--- config.mk ---
export PLATFORM = asap7
export DESIGN_NAME = turn_projectile_ctrl_flat
export DESIGN_NICKNAME = d
export VERILOG_FILES = /design/src/rtl/tank_pkg.sv /design/src/rtl/turn_projectile_ctrl_if.sv /design/src/rtl/projectile_step.sv /design/src/rtl/turn_projectile_ctrl.sv /design/src/flat_wrapper.sv
export SDC_FILE = /design/constraint.sdc
export NUM_CORES = 1
export LEC_CHECK = 0
export BUFFER_PORTS_ARGS = -buffer_cell BUFx2_ASAP7_75t_R
export CORE_ASPECT_RATIO = 1.5
export CORE_UTILIZATION = 50
export CORNER = TC
export CTS_CLUSTER_DIAMETER = 50
export DETAILED_ROUTE_END_ITERATION = 7
export GPL_TIMING_DRIVEN = 1
export PLACE_DENSITY_LB_ADDON = 0.12
export SYNTH_ARGS = -nofsm -noshare
export SYNTH_HDL_FRONTEND = slang
export SYNTH_HIERARCHICAL = 1
export SYNTH_MINIMUM_KEEP_SIZE = 0
export SYNTH_SLANG_ARGS = --single-unit
--- constraint.sdc ---
# times in ps, capacitances in fF
create_clock -name frame_clk -period 780 [get_ports frame_clk]
set_input_delay 156 -clock frame_clk [delete_from_list [all_inputs] [get_ports frame_clk]]
set_output_delay 156 -clock frame_clk [all_outputs]
set_load 5 [all_outputs]
--- src/rtl/tank_pkg.sv ---
// ============================================================================
// Module      : tank_pkg
// Description : Shared types and playfield constants for the tank shot logic.
// Revision    : 1.0
// ============================================================================
`default_nettype none

package tank_pkg;

    typedef enum logic [1:0] {
        IDLE    = 2'd0,
        FLY     = 2'd1,
        RESOLVE = 2'd2
    } state_e;

    typedef enum logic [1:0] {
        PLAYER_NONE = 2'd0,
        PLAYER_1    = 2'd1,
        PLAYER_2    = 2'd2
    } player_e;

    // Wide enough that velocities added to on-screen positions never wrap.
    typedef logic signed [11:0] pos_t;

    localparam int X_MIN       = 0;
    localparam int X_MAX       = 639;
    localparam int Y_GROUND    = 440;
    localparam int TANK_HALF_W = 16;
    localparam int TANK_H      = 20;

    function automatic logic [9:0] clamp10(input pos_t v);
        if (v < pos_t'(0))
            return 10'd0;
        else if (v > pos_t'(1023))
            return 10'd1023;
        else
            return v[9:0];
    endfunction

endpackage

`default_nettype wire

--- src/rtl/turn_projectile_ctrl_if.sv ---
// ============================================================================
// Module      : turn_projectile_ctrl_if
// Description : Turn/fire inputs and shot/health outputs of the shell block.
// Revision    : 1.0
// ============================================================================
`default_nettype none

interface turn_projectile_ctrl_if;
    logic              new_game;
    logic              player1flag;
    logic              player2flag;
    logic              fire;
    logic signed [7:0] vx;
    logic signed [7:0] vy;
    logic [9:0]        tank1_x;
    logic [9:0]        tank2_x;
    logic [9:0]        tank_y;
    logic              bull_shoot_flag1;
    logic              bull_shoot_flag2;
    logic              bull_stop_flag1;
    logic              bull_stop_flag2;
    logic              bullet_active;
    logic [9:0]        bullet_x;
    logic [9:0]        bullet_y;
    logic [3:0]        health_1;
    logic [3:0]        health_2;

    modport master (
        output new_game, player1flag, player2flag, fire, vx, vy,
               tank1_x, tank2_x, tank_y,
        input  bull_shoot_flag1, bull_shoot_flag2, bull_stop_flag1,
               bull_stop_flag2, bullet_active, bullet_x, bullet_y,
               health_1, health_2
    );

    modport slave (
        input  new_game, player1flag, player2flag, fire, vx, vy,
               tank1_x, tank2_x, tank_y,
        output bull_shoot_flag1, bull_shoot_flag2, bull_stop_flag1,
               bull_stop_flag2, bullet_active, bullet_x, bullet_y,
               health_1, health_2
    );
endinterface

`default_nettype wire

--- src/rtl/projectile_step.sv ---
// ============================================================================
// Module      : projectile_step
// Description : One-frame ballistic step of a shell plus hit/miss classification.
// Revision    : 1.0
// ============================================================================
`default_nettype none

module projectile_step
    import tank_pkg::*;
#(
    parameter int GRAVITY = 1
) (
    input  pos_t       i_x,
    input  pos_t       i_y,
    input  pos_t       i_vx,
    input  pos_t       i_vy,
    input  logic [9:0] i_target_x,
    input  logic [9:0] i_tank_y,
    output pos_t       o_nx,
    output pos_t       o_ny,
    output pos_t       o_nvy,
    output logic       o_hit,
    output logic       o_miss
);

    pos_t w_dx;
    pos_t w_adx;
    pos_t w_top;

    always_comb begin
        o_nx  = i_x + i_vx;
        o_nvy = i_vy + pos_t'(GRAVITY);
        o_ny  = i_y + o_nvy;

        w_dx  = o_nx - pos_t'({2'b00, i_target_x});
        w_adx = (w_dx < pos_t'(0)) ? -w_dx : w_dx;
        w_top = pos_t'({2'b00, i_tank_y}) - pos_t'(TANK_H);

        // Negative y (shell above the screen) is deliberately not a miss.
        o_hit  = (w_adx <= pos_t'(TANK_HALF_W)) && (o_ny >= w_top);
        o_miss = (o_nx < pos_t'(X_MIN)) || (o_nx > pos_t'(X_MAX)) ||
                 (o_ny >= pos_t'(Y_GROUND));
    end

endmodule

`default_nettype wire

--- src/rtl/turn_projectile_ctrl.sv ---
// ============================================================================
// Module      : turn_projectile_ctrl
// Description : Launches, flies and resolves one shell per turn; keeps health.
// Revision    : 1.0
// ============================================================================
`default_nettype none

module turn_projectile_ctrl
    import tank_pkg::*;
#(
    parameter int GRAVITY    = 1,
    parameter int DAMAGE     = 1,
    parameter int MAX_HEALTH = 5
) (
    input  logic                    frame_clk,
    input  logic                    Reset,
    turn_projectile_ctrl_if.slave   bus
);

    localparam logic [3:0] HEALTH_INIT = 4'(MAX_HEALTH);
    localparam logic [3:0] HEALTH_DMG  = 4'(DAMAGE);

    state_e     state_q,   state_d;
    player_e    shooter_q, shooter_d;
    pos_t       x_q,  x_d;
    pos_t       y_q,  y_d;
    pos_t       vx_q, vx_d;
    pos_t       vy_q, vy_d;
    logic       shoot1_q, shoot1_d;
    logic       shoot2_q, shoot2_d;
    logic       stop1_q,  stop1_d;
    logic       stop2_q,  stop2_d;
    logic       active_q, active_d;
    logic [3:0] health1_q, health1_d;
    logic [3:0] health2_q, health2_d;
    logic       fire_q;

    player_e    w_owner;
    logic       w_fire_rise;
    pos_t       w_vx_ext;
    logic [9:0] w_target_x;
    pos_t       w_nx, w_ny, w_nvy;
    logic       w_hit, w_miss;

    assign w_fire_rise = bus.fire & ~fire_q;
    assign w_vx_ext    = {{4{bus.vx[7]}}, bus.vx};
    assign w_target_x  = (shooter_q == PLAYER_1) ? bus.tank2_x : bus.tank1_x;

    always_comb begin
        w_owner = PLAYER_NONE;
        if (bus.player1flag && !bus.player2flag)
            w_owner = PLAYER_1;
        else if (bus.player2flag && !bus.player1flag)
            w_owner = PLAYER_2;
    end

    projectile_step #(
        .GRAVITY (GRAVITY)
    ) u_step (
        .i_x        (x_q),
        .i_y        (y_q),
        .i_vx       (vx_q),
        .i_vy       (vy_q),
        .i_target_x (w_target_x),
        .i_tank_y   (bus.tank_y),
        .o_nx       (w_nx),
        .o_ny       (w_ny),
        .o_nvy      (w_nvy),
        .o_hit      (w_hit),
        .o_miss     (w_miss)
    );

    always_comb begin
        state_d   = state_q;
        shooter_d = shooter_q;
        x_d       = x_q;
        y_d       = y_q;
        vx_d      = vx_q;
        vy_d      = vy_q;
        shoot1_d  = 1'b0;
        shoot2_d  = 1'b0;
        stop1_d   = 1'b0;
        stop2_d   = 1'b0;
        active_d  = active_q;
        health1_d = health1_q;
        health2_d = health2_q;

        case (state_q)
            IDLE: begin
                if (w_fire_rise && (w_owner != PLAYER_NONE)) begin
                    shooter_d = w_owner;
                    x_d       = (w_owner == PLAYER_1) ? pos_t'({2'b00, bus.tank1_x})
                                                      : pos_t'({2'b00, bus.tank2_x});
                    y_d       = pos_t'({2'b00, bus.tank_y}) - pos_t'(TANK_H + 1);
                    vx_d      = (w_owner == PLAYER_1) ? w_vx_ext : -w_vx_ext;
                    vy_d      = {{4{bus.vy[7]}}, bus.vy};
                    shoot1_d  = (w_owner == PLAYER_1);
                    shoot2_d  = (w_owner == PLAYER_2);
                    active_d  = 1'b1;
                    state_d   = FLY;
                end
            end

            FLY: begin
                // Health and stop pulse land on the same edge so the game FSM
                // sees final health when it samples the stop flag.
                if (w_hit || w_miss) begin
                    stop1_d  = (shooter_q == PLAYER_1);
                    stop2_d  = (shooter_q == PLAYER_2);
                    active_d = 1'b0;
                    state_d  = RESOLVE;
                    if (w_hit) begin
                        if (shooter_q == PLAYER_1)
                            health2_d = (health2_q >= HEALTH_DMG) ? health2_q - HEALTH_DMG : 4'd0;
                        else
                            health1_d = (health1_q >= HEALTH_DMG) ? health1_q - HEALTH_DMG : 4'd0;
                    end
                end else begin
                    x_d  = w_nx;
                    y_d  = w_ny;
                    vy_d = w_nvy;
                end
            end

            RESOLVE: state_d = IDLE;

            default: state_d = IDLE;
        endcase
    end

    always_ff @(posedge frame_clk) begin
        fire_q <= bus.fire;
    end

    always_ff @(posedge frame_clk) begin
        if (!Reset || bus.new_game) begin
            state_q   <= IDLE;
            shooter_q <= PLAYER_NONE;
            x_q       <= '0;
            y_q       <= '0;
            vx_q      <= '0;
            vy_q      <= '0;
            shoot1_q  <= 1'b0;
            shoot2_q  <= 1'b0;
            stop1_q   <= 1'b0;
            stop2_q   <= 1'b0;
            active_q  <= 1'b0;
            health1_q <= HEALTH_INIT;
            health2_q <= HEALTH_INIT;
        end else begin
            state_q   <= state_d;
            shooter_q <= shooter_d;
            x_q       <= x_d;
            y_q       <= y_d;
            vx_q      <= vx_d;
            vy_q      <= vy_d;
            shoot1_q  <= shoot1_d;
            shoot2_q  <= shoot2_d;
            stop1_q   <= stop1_d;
            stop2_q   <= stop2_d;
            active_q  <= active_d;
            health1_q <= health1_d;
            health2_q <= health2_d;
        end
    end

    assign bus.bull_shoot_flag1 = shoot1_q;
    assign bus.bull_shoot_flag2 = shoot2_q;
    assign bus.bull_stop_flag1  = stop1_q;
    assign bus.bull_stop_flag2  = stop2_q;
    assign bus.bullet_active    = active_q;
    assign bus.bullet_x         = clamp10(x_q);
    assign bus.bullet_y         = clamp10(y_q);
    assign bus.health_1         = health1_q;
    assign bus.health_2         = health2_q;

endmodule

`default_nettype wire

--- src/flat_wrapper.sv ---
// flat-port wrapper written by rule: the top's interface ports become plain ports
module turn_projectile_ctrl_flat import tank_pkg::*;
#(
    parameter int GRAVITY    = 1,
    parameter int DAMAGE     = 1,
    parameter int MAX_HEALTH = 5
)
  (frame_clk, Reset, bus_new_game, bus_player1flag, bus_player2flag, bus_fire, bus_vx, bus_vy, bus_tank1_x, bus_tank2_x, bus_tank_y, bus_bull_shoot_flag1, bus_bull_shoot_flag2, bus_bull_stop_flag1, bus_bull_stop_flag2, bus_bullet_active, bus_bullet_x, bus_bullet_y, bus_health_1, bus_health_2);
  turn_projectile_ctrl_if bus_i ();
  input  logic frame_clk;
  input  logic Reset;
  input wire logic [$bits(bus_i.new_game)-1:0] bus_new_game;
  input wire logic [$bits(bus_i.player1flag)-1:0] bus_player1flag;
  input wire logic [$bits(bus_i.player2flag)-1:0] bus_player2flag;
  input wire logic [$bits(bus_i.fire)-1:0] bus_fire;
  input wire logic [$bits(bus_i.vx)-1:0] bus_vx;
  input wire logic [$bits(bus_i.vy)-1:0] bus_vy;
  input wire logic [$bits(bus_i.tank1_x)-1:0] bus_tank1_x;
  input wire logic [$bits(bus_i.tank2_x)-1:0] bus_tank2_x;
  input wire logic [$bits(bus_i.tank_y)-1:0] bus_tank_y;
  output wire logic [$bits(bus_i.bull_shoot_flag1)-1:0] bus_bull_shoot_flag1;
  output wire logic [$bits(bus_i.bull_shoot_flag2)-1:0] bus_bull_shoot_flag2;
  output wire logic [$bits(bus_i.bull_stop_flag1)-1:0] bus_bull_stop_flag1;
  output wire logic [$bits(bus_i.bull_stop_flag2)-1:0] bus_bull_stop_flag2;
  output wire logic [$bits(bus_i.bullet_active)-1:0] bus_bullet_active;
  output wire logic [$bits(bus_i.bullet_x)-1:0] bus_bullet_x;
  output wire logic [$bits(bus_i.bullet_y)-1:0] bus_bullet_y;
  output wire logic [$bits(bus_i.health_1)-1:0] bus_health_1;
  output wire logic [$bits(bus_i.health_2)-1:0] bus_health_2;
  assign bus_i.new_game = bus_new_game;
  assign bus_i.player1flag = bus_player1flag;
  assign bus_i.player2flag = bus_player2flag;
  assign bus_i.fire = bus_fire;
  assign bus_i.vx = bus_vx;
  assign bus_i.vy = bus_vy;
  assign bus_i.tank1_x = bus_tank1_x;
  assign bus_i.tank2_x = bus_tank2_x;
  assign bus_i.tank_y = bus_tank_y;
  assign bus_bull_shoot_flag1 = bus_i.bull_shoot_flag1;
  assign bus_bull_shoot_flag2 = bus_i.bull_shoot_flag2;
  assign bus_bull_stop_flag1 = bus_i.bull_stop_flag1;
  assign bus_bull_stop_flag2 = bus_i.bull_stop_flag2;
  assign bus_bullet_active = bus_i.bullet_active;
  assign bus_bullet_x = bus_i.bullet_x;
  assign bus_bullet_y = bus_i.bullet_y;
  assign bus_health_1 = bus_i.health_1;
  assign bus_health_2 = bus_i.health_2;
  turn_projectile_ctrl #(.GRAVITY(GRAVITY), .DAMAGE(DAMAGE), .MAX_HEALTH(MAX_HEALTH)) u_core (.frame_clk(frame_clk), .Reset(Reset), .bus(bus_i));
endmodule
==> reports/metrics.csv, run 1 <==
metric,value,unit
setup TNS,0,ps
aggregate routed wire length,2.37,mm
grt ovf,0,
number of setup buffers added after CTS,0,
Layout Utilization,0.550,
hold crit path type,flip-flop to flip-flop,
Leak,104,nW
predominant post-synthesis flop cell,DFFHQNx1,
Netlist Area Pre-Place,98.0,um^2
vias per inst,7.61,
FMAX,1.36,GHz
Post-CTS Resized,0,
P&R area growth vs syn,8.82,%
Netlist cell types,49,
row count,63,
starting density of the core,0.506,
Crit. End Element,flip-flop,
DRT iter0 DRCs,110,
Worst Path Required,831,ps
maxcap violations,0,
Clock Skew,4.12,ps
RSZ-0062 raised after global routing,false,
CTS H-tree lvls,3,
TritonCTS clock tree,built,
wire per inst,2.29,um
Bufs on Longest Clock Path,2,
final layout net count,958,
Comb pwr share,0.336,
Reg2Reg Setup Slack,42,ps
die width,13.4,um
switch share,0.313,
TritonRoute pass-1 iters,4,
Clk pwr share,0.269,
Tmin final,738,ps
clk root buf,BUFx4,
reg2reg start,u_core/vx_q[0],
worst relative slew slack,0.415,
DR vias,7861,
die area,257,um^2
ANT cells,0,
"most common cell after layout, fill and taps aside",INVx1,
sequential share of the synthesized area,0.187,
Critical Path Start,u_core/vx_q[0],
largest net degree at the start of global routing,32,
Fin. Hold Viols,0,
CP startpoint kind,flip-flop,
total CTS buffers,9,
CORE AREA,194,um^2
crit path kind,flip-flop to flip-flop,
min-delay src,u_core/shooter_q[0],
Final Wtd Congestion,0.546,
clock-pin slew on the worst setup and hold paths,20,ps
all-layer global routing usage,0.111,
Post-Syn Instances,841,
crit share post-route,0.946,
post-synth net total,895,
Syn Area/Cell,0.117,um^2
sinks on the clock net,63,
HPWL Detailed,1.93,mm
most frequent cells in the layout,"INVx1 (96), AO21x1 (89), BUFx2 (86)",
post-route ant nets,0,
DRC viols,0,
"Slew Viols, Final",0,
sequential share of power,0.395,
Psw,0.0785,mW
global-route wire length before repair,3.61,mm
"FF+latch count, synth",63,
Die Y,19.1,um
cts hold-fix bufs,0,
Finished Layout Cells,1033,
asr flop ratio synth,0,
CP Data Arrival Time,788,ps
Port-buffer cells,84,
io pins,85,
number of global-route vias before repair,7569,
Final Hold Slack,57.1,ps
YS warnings,34,
peak supply drop,0.939,mV
worst-margin pin slew,187,ps
worst-skew pair later-pin latency,63,ps
share of layout cells above drive strength 1,0.441,
Critical Path Fanout Max,28,
status,completed,
PwrDens,2350,nW/um^2
Inst Count DP,1019,
Cell Int Power,0.172,mW
"Setup violations, final",0,
-- metrics by stage --
stage / power, mW / worst slack [ps] / instance area [um^2]
floorplan: 0.172 / 38.8 / 98.0
global placement: 0.186 / 11.1 / 105
detailed placement: 0.187 / 4.35 / 105
CTS: 0.251 / 43.9 / 107
global route: 0.258 / 23.4 / 107
finish: 0.251 / 42.1 / 107
-- path summary, 6_finish.rpt --
kind | endpoint | cells after the start
worst min register to register | u_core/bus.bull_stop_flag2 | 1
worst min-delay path | u_core/bus.bull_stop_flag2 | 1
worst max register to register | u_core/vy_q[5] | 21
worst max-delay path | u_core/vy_q[5] | 21
-- metal layers --
layer,wire [um],track usage
M2,719,0.186
M3,1400,0.277
M4,116,0.0223
M5,129,0.0452
M6,0,0
M7,0,0
-- power by group through the flow --
| stage | Combinational, mW | Sequential (mW) | Clock, mW |
|---|---|---|---|
| 2_1_floorplan | 0.0693 | 0.103 | 0 |
| 3_3_place_gp | 0.0824 | 0.103 | 0 |
| 3_5_place_dp | 0.0836 | 0.103 | 0 |
| 4_1_cts | 0.0838 | 0.0992 | 0.0681 |
| 5_1_grt | 0.0872 | 0.0992 | 0.0713 |
| 6_report | 0.0842 | 0.0992 | 0.0675 |
-- area by class of cell --
type | count | area, um^2
clock buffer | 14 | 1.50
fill | 1106 | 87.1
inverter | 98 | 4.36
multi-input combinational | 636 | 71.6
sequential | 63 | 18.4
tap | 126 | 3.67
timing repair buffer | 96 | 7.17
-- cell families after synthesis --
family	Yosys count	synth area share
AOI/OAI and AO/OA	280	0.331
adders and majority gates	12	0.0176
DFF	63	0.187
xor gates and xnor gates	78	0.128
and+or+nand+nor	266	0.254
buffers and inverters	142	0.0823
-- worst max-delay path: stages, from the launching register on --
cell and delay (ps):
DFFHQNx1 51, INVx1 22, AND2x2 29, FAx1 50, BUFx3 28, OR2x2 26, AND2x2 20, AO21x1 27
OA211x2 48, OA31x2 30, XNOR2x2 31, AND3x1 33, NOR3x1 24, OR3x1 39, OA21x2 30, AND3x1 20
OA221x2 33, OR2x2 26, OA33x2 43, NOR2x2 49, BUFx3 36, AO22x2 21
-- synthesized netlist by cell type, types with 12 or more instances --
cell type,count,area share
AND2x2,36,0.032
AND3x1,65,0.058
AND4x1,18,0.019
AO21x1,89,0.079
BUFx2,32,0.024
DFFHQNx1,63,0.19
INVx1,96,0.043
NAND2x1,45,0.040
NOR2x1,16,0.014
OA211x2,45,0.054
OA21x2,49,0.051
OAI21x1,12,0.014
OR2x2,26,0.023
OR3x1,37,0.033
XNOR2x2,45,0.074
XOR2x2,31,0.051
-- registers in the layout, indices dropped and copies added (netlist names) --
register and flops:
u_core/shooter_q 2, u_core/y_q 12, u_core/bus.bull_stop_flag1 1, u_core/state_q 2, u_core/vx_q 9, u_core/bus.bull_shoot_flag1 1
u_core/bus.bull_shoot_flag2 1, u_core/bus.health_2 4, u_core/fire_q 1, u_core/bus.health_1 4, u_core/vy_q 12, u_core/bus.bullet_active 1
u_core/x_q 12, u_core/bus.bull_stop_flag2 1
Power figures use the tool's default switching activity.
==> run 2: changes to the inputs <==
Settings changed: CORE_ASPECT_RATIO 1.5 to 0.7.
==> reports/metrics.csv, run 2 (same netlist as run 1, synthesis figures left out) <==
metric,value,unit,change
worst r2r path cells,20,,-4.8%
Comb pwr share,0.315,,-0.021
share of layout cells above drive strength 1,0.442,,+0.00123
TritonCTS clock tree,built,,
grt ovf,0,,unchanged
TritonRoute pass-1 iters,4,,unchanged
global-route wire length before repair,3.61,mm,-0.14%
Clock Skew,4.77,ps,+0.657 ps
Cell Int Power,0.179,mW,+3.9%
crit share post-route,0.967,,+0.0207
DRC viols,0,,unchanged
pre-CTS WS,-1.76,ps,-6.10 ps
FMAX,1.33,GHz,-2.1%
"most common cell after layout, fill and taps aside",INVx1,,
DRT iter0 DRCs,268,,+140%
P&R area growth vs syn,8.37,%,
HPWL Detailed,1.82,mm,-5.5%
total CTS buffers,9,,unchanged
number of global-route vias before repair,7207,,-4.8%
Psw,0.0868,mW,+11%
worst relative slew slack,0.443,,+0.0284
"Slew Viols, Final",0,,unchanged
sequential share of power,0.372,,-0.023
Inst Count DP,979,,-3.9%
Fin. Hold Viols,0,,unchanged
starting density of the core,0.506,,about the same
Layout Utilization,0.548,,-0.00201
Reg2Reg Setup Slack,26,ps,-16 ps
final instance area,106,um^2,-0.41%
"Setup violations, final",0,,unchanged
status,completed,,
switch share,0.327,,+0.0136
Bufs on Longest Clock Path,2,,unchanged
CP Cell Sequence,INVx1 > AND2x2 > FAx1 > NAND2x1 > OAI21x1 > AO21x1 > OA211x2 > OA31x2 > XNOR2x2 > AND3x1 > NOR3x1 > OR3x1 > OA21x2 > AND3x1 > OA221x2 > OR2x2 > OA33x2 > NOR2x2 > BUFx3 > AO22x2,,
PwrDens,2500,nW/um^2,+6.4%
"Top cell by count, worst path",AND3x1,,
largest net degree at the start of global routing,32,,unchanged
Final Hold Slack,56.7,ps,-0.306 ps
Critical Path Fanout Max,26,,-7.1%
final setup margin,26.0,ps,-16.2 ps
maxcap violations,0,,unchanged
crit path kind,flip-flop to flip-flop,,
setup TNS,0,ps,unchanged
"slowest stage delay, CP",70,ps,+19 ps
clk root buf,BUFx4,,
clock-pin slew on the worst setup and hold paths,26,ps,+6 ps
Finished Layout Cells,995,,-3.7%
aggregate routed wire length,2.30,mm,-2.6%
registers with the most flip-flops,"u_core/vy_q: 12 flops, u_core/x_q: 12 flops, u_core/y_q: 12 flops",,
post-route ant nets,0,,unchanged
sinks on the clock net,63,,unchanged
CTS H-tree lvls,3,,unchanged
Die Y,13.7,um,-28%
CP Data Arrival Time,807,ps,+18 ps
most frequent cells in the layout,"INVx1 (96), AO21x1 (89), BUFx2 (84)",,
row count,43,,-32%
all-layer global routing usage,0.109,,-0.00247
Clk pwr share,0.313,,+0.044
placed cell areas,104,um^2,-1.1%
vias per inst,8.13,,+6.8%
reg2reg start,u_core/vx_q[0],,
worst-margin pin slew,178,ps,-9.07 ps
CORE AREA,194,um^2,about the same
peak supply drop,1.39,mV,+48%
Final Wtd Congestion,0.584,,+7.0%
Tot Pwr,0.266,mW,+6.0%
number of setup buffers added after CTS,0,,unchanged
Tmin final,754,ps,+16.2 ps
CP startpoint kind,flip-flop,,
worst-skew pair later-pin latency,65,ps,+2 ps
endpoint of the worst hold path,u_core/bus.bull_stop_flag2,,
final layout net count,958,,unchanged
min-delay src,u_core/shooter_q[0],,
hold crit path type,flip-flop to flip-flop,,
crit path max-delay cell type,FAx1,,
die area,257,um^2,about the same
Worst R2R End,u_core/y_q[2],,
DR vias,8089,,+2.9%
io pins,85,,unchanged
wire per inst,2.32,um,+1.1%
ANT cells,0,,unchanged
Crit. End Element,flip-flop,,
Leak,105,nW,+0.81%
Post-CTS Resized,0,,unchanged
die width,18.7,um,+39%
Port-buffer cells,84,,unchanged
Worst Path Required,833,ps,+2 ps
RSZ-0062 raised after global routing,false,,
cts hold-fix bufs,0,,unchanged
Cells on Worst Hold Path,1,,unchanged
run 2: final cells by class:
cell class | instances | area, um^2
clock buffer | 11 | 1.47
clock inverter | 5 | 0.758
fill | 1075 | 87.5
inverter | 98 | 4.36
multi-input combinational | 636 | 71.6
sequential | 63 | 18.4
tap | 86 | 2.51
timing repair buffer | 96 | 7.17
run 2: critical path: cells and delay by family, from the launching register on:
kind / cells / cell delay, ps
flops: 1 / 51
buf+inv: 2 / 63
fa+ha+maj: 1 / 70
simple gates: 8 / 255
xor+xnor: 1 / 32
compound gates: 8 / 265
run 2: power groups by stage:
stage / clock, mW / combinational, mW / sequential, mW
final: 0.0832 / 0.0837 / 0.0990
after global routing: 0.0867 / 0.0872 / 0.0991
after CTS: 0.0839 / 0.0833 / 0.0990
after detailed placement: 0 / 0.0830 / 0.103
after global placement: 0 / 0.0819 / 0.103
after floorplan: 0 / 0.0693 / 0.103
run 2: worst max path at each step:
| stage | to | slack (ps) | start | cells past startpoint |
|---|---|---|---|---|
| floorplan | u_core/vy_q[4] | 39 | bus_tank2_x[1] | 21 |
| global placement | u_core/vy_q[1] | 8 | bus_tank2_x[1] | 20 |
| detailed placement | u_core/vy_q[1] | -2 | bus_tank2_x[1] | 20 |
| CTS | u_core/y_q[2] | 32 | u_core/vx_q[0] | 20 |
| global route | u_core/vy_q[3] | 3 | u_core/vx_q[0] | 20 |
| finish | u_core/y_q[2] | 26 | u_core/vx_q[0] | 20 |
run 2: routing by layer:
metal	vias to the layer above	global-route usage	routed length, um
M1	3104	-	-
M2	4416	0.289	993
M3	513	0.189	989
M4	56	0.0334	273
M5	0	0.0212	48
M6	0	0	0
M7	-	0	0
==> run 3: changes to the inputs <==
Settings changed: CORE_UTILIZATION 50 to 60.
==> reports/metrics.csv, run 3 (same netlist as run 1, synthesis figures left out) <==
metric,value,unit,change
status,completed,,
Post-CTS Resized,0,,unchanged
ANT cells,0,,unchanged
Clock Skew,5.50,ps,+0.731 ps
worst relative slew slack,0.473,,+0.0298
CP startpoint kind,flip-flop,,
pre-CTS WS,1.50,ps,+3.26 ps
all-layer global routing usage,0.120,,+0.0110
aggregate routed wire length,2.17,mm,-5.9%
clock-pin slew on the worst setup and hold paths,26,ps,about the same
worst-margin pin slew,169,ps,-9.55 ps
TritonCTS clock tree,built,,
DR vias,8011,,-0.96%
DRC viols,0,,unchanged
registers with the most flip-flops,"u_core/vy_q: 12 flops, u_core/x_q: 12 flops, u_core/y_q: 12 flops",,
P&R area growth vs syn,8.35,%,about the same
vias per inst,8.12,,-0.16%
Layout Utilization,0.662,,+0.114
largest net degree at the start of global routing,32,,unchanged
number of global-route vias before repair,7293,,+1.2%
Port-buffer cells,84,,unchanged
grt ovf,0,,unchanged
global-route wire length before repair,3.48,mm,-3.6%
Reg2Reg Setup Slack,29,ps,+3 ps
TritonRoute pass-1 iters,3,,-1
Critical Path Fanout Max,24,,-7.7%
total CTS buffers,9,,unchanged
final layout net count,958,,unchanged
Tmin final,751,ps,-2.60 ps
Final Hold Slack,56.3,ps,-0.415 ps
PwrDens,2510,nW/um^2,+0.13%
Worst Path Required,833,ps,about the same
CORE AREA,160,um^2,-17%
cts hold-fix bufs,0,,unchanged
setup TNS,0,ps,unchanged
M3 Use GR,0.213,,+0.0241
die area,219,um^2,-15%
wire per inst,2.20,um,-5.1%
CTS H-tree lvls,3,,unchanged
DRT iter0 DRCs,248,,-7.5%
worst-skew pair later-pin latency,65,ps,about the same
row count,39,,-9.3%
"most common cell after layout, fill and taps aside",INVx1,,
most frequent cells in the layout,"INVx1 (96), AO21x1 (89), BUFx2 (84)",,
final setup margin,28.6,ps,+2.60 ps
HPWL Detailed,1.73,mm,-4.8%
Die Y,12.7,um,-7.5%
"Setup violations, final",0,,unchanged
worst r2r path cells,21,,+5.0%
reg2reg start,u_core/x_q[0],,
Worst R2R End,u_core/vy_q[4],,
hold crit path type,flip-flop to flip-flop,,
starting density of the core,0.611,,+0.105
Cells on Worst Hold Path,1,,unchanged
peak supply drop,1.15,mV,-17%
maxcap violations,0,,unchanged
M2 GRT Util,0.305,,+0.0162
Final Wtd Congestion,0.622,,+6.5%
min-delay src,u_core/bus.health_2[3],,
RSZ-0062 raised after global routing,false,,
Crit. End Element,flip-flop,,
crit share post-route,0.963,,-0.00333
CP Data Arrival Time,804,ps,-3 ps
Inst Count DP,970,,-0.92%
sinks on the clock net,63,,unchanged
Top Usage Layer GRT,M2,,
Bufs on Longest Clock Path,2,,unchanged
clk root buf,BUFx4,,
Finished Layout Cells,987,,-0.80%
post-route ant nets,0,,unchanged
Fin. Hold Viols,0,,unchanged
Global Route M4 Usage,0.0411,,+0.00761
io pins,85,,unchanged
crit path kind,flip-flop to flip-flop,,
Leak,105,nW,about the same
"Slew Viols, Final",0,,unchanged
endpoint of the worst hold path,u_core/bus.health_2[3],,
share of layout cells above drive strength 1,0.442,,unchanged
FMAX,1.33,GHz,+0.35%
number of setup buffers added after CTS,0,,unchanged
die width,17.3,um,-7.8%
fill count,873,,-19%
run 3: cell types whose count changed in the layout (fill, tap and decap cells not counted), sizes merged:
cell     change
INV          -1
CKINVDC      +1
run 3: per-layer routing:
layer,vias up,wire length (um)
M7,-,0
M6,0,0
M5,0,58
M4,69,283
M3,537,943
M2,4299,882
M1,3106,-
run 3: critical path, stage by stage (launching register included):
cell and delay, ps:
DFFHQNx1 53, INVx1 23, AND2x2 31, FAx1 55, BUFx3 27, OR2x2 26
AND2x2 20, AO21x1 31, OA211x2 51, OA31x2 31, XNOR2x2 32, AND3x1 33
NOR3x1 23, OR3x1 39, OA21x2 31, AND3x1 19, OA221x2 33, OR2x2 27
OA33x2 44, NOR2x2 43, BUFx3 39, AO22x2 23
run 3: how the worst max path moves through the flow:
stage | start | to | cells past startpoint
floorplan | bus_tank2_x[1] | u_core/vy_q[4] | 21
CTS | u_core/x_q[0] | u_core/vy_q[4] | 20
global route | u_core/x_q[0] | u_core/vy_q[4] | 21
global placement | bus_tank2_x[1] | u_core/vy_q[5] | 20
finish | u_core/x_q[0] | u_core/vy_q[4] | 21
detailed placement | bus_tank2_x[1] | u_core/vy_q[4] | 20
run 3: cell type report:
cell class	instances	area (um^2)	area share
tap	78	2.27	0.0214
multi-input combinational	636	71.6	0.674
clock inverter	5	0.962	0.00906
timing repair buffer	96	7.17	0.0675
inverter	98	4.36	0.0410
clock buffer	11	1.47	0.0139
sequential	63	18.4	0.173
run 3: through the flow:
step           instance area, um^2  power, mW
5_1_grt                        106      0.273
3_3_place_gp                   104      0.184
6_report                       106      0.266
4_1_cts                        106      0.266
3_5_place_dp                   104      0.186
2_1_floorplan                 98.0      0.172
run 3: power breakdown:
group | internal, mW | total [mW] | switching, mW
combinational | 0.0410 | 0.0831 | 0.0420
sequential | 0.0978 | 0.0990 | 0.00118
clock | 0.0401 | 0.0840 | 0.0438
total | 0.179 | 0.266 | 0.0870
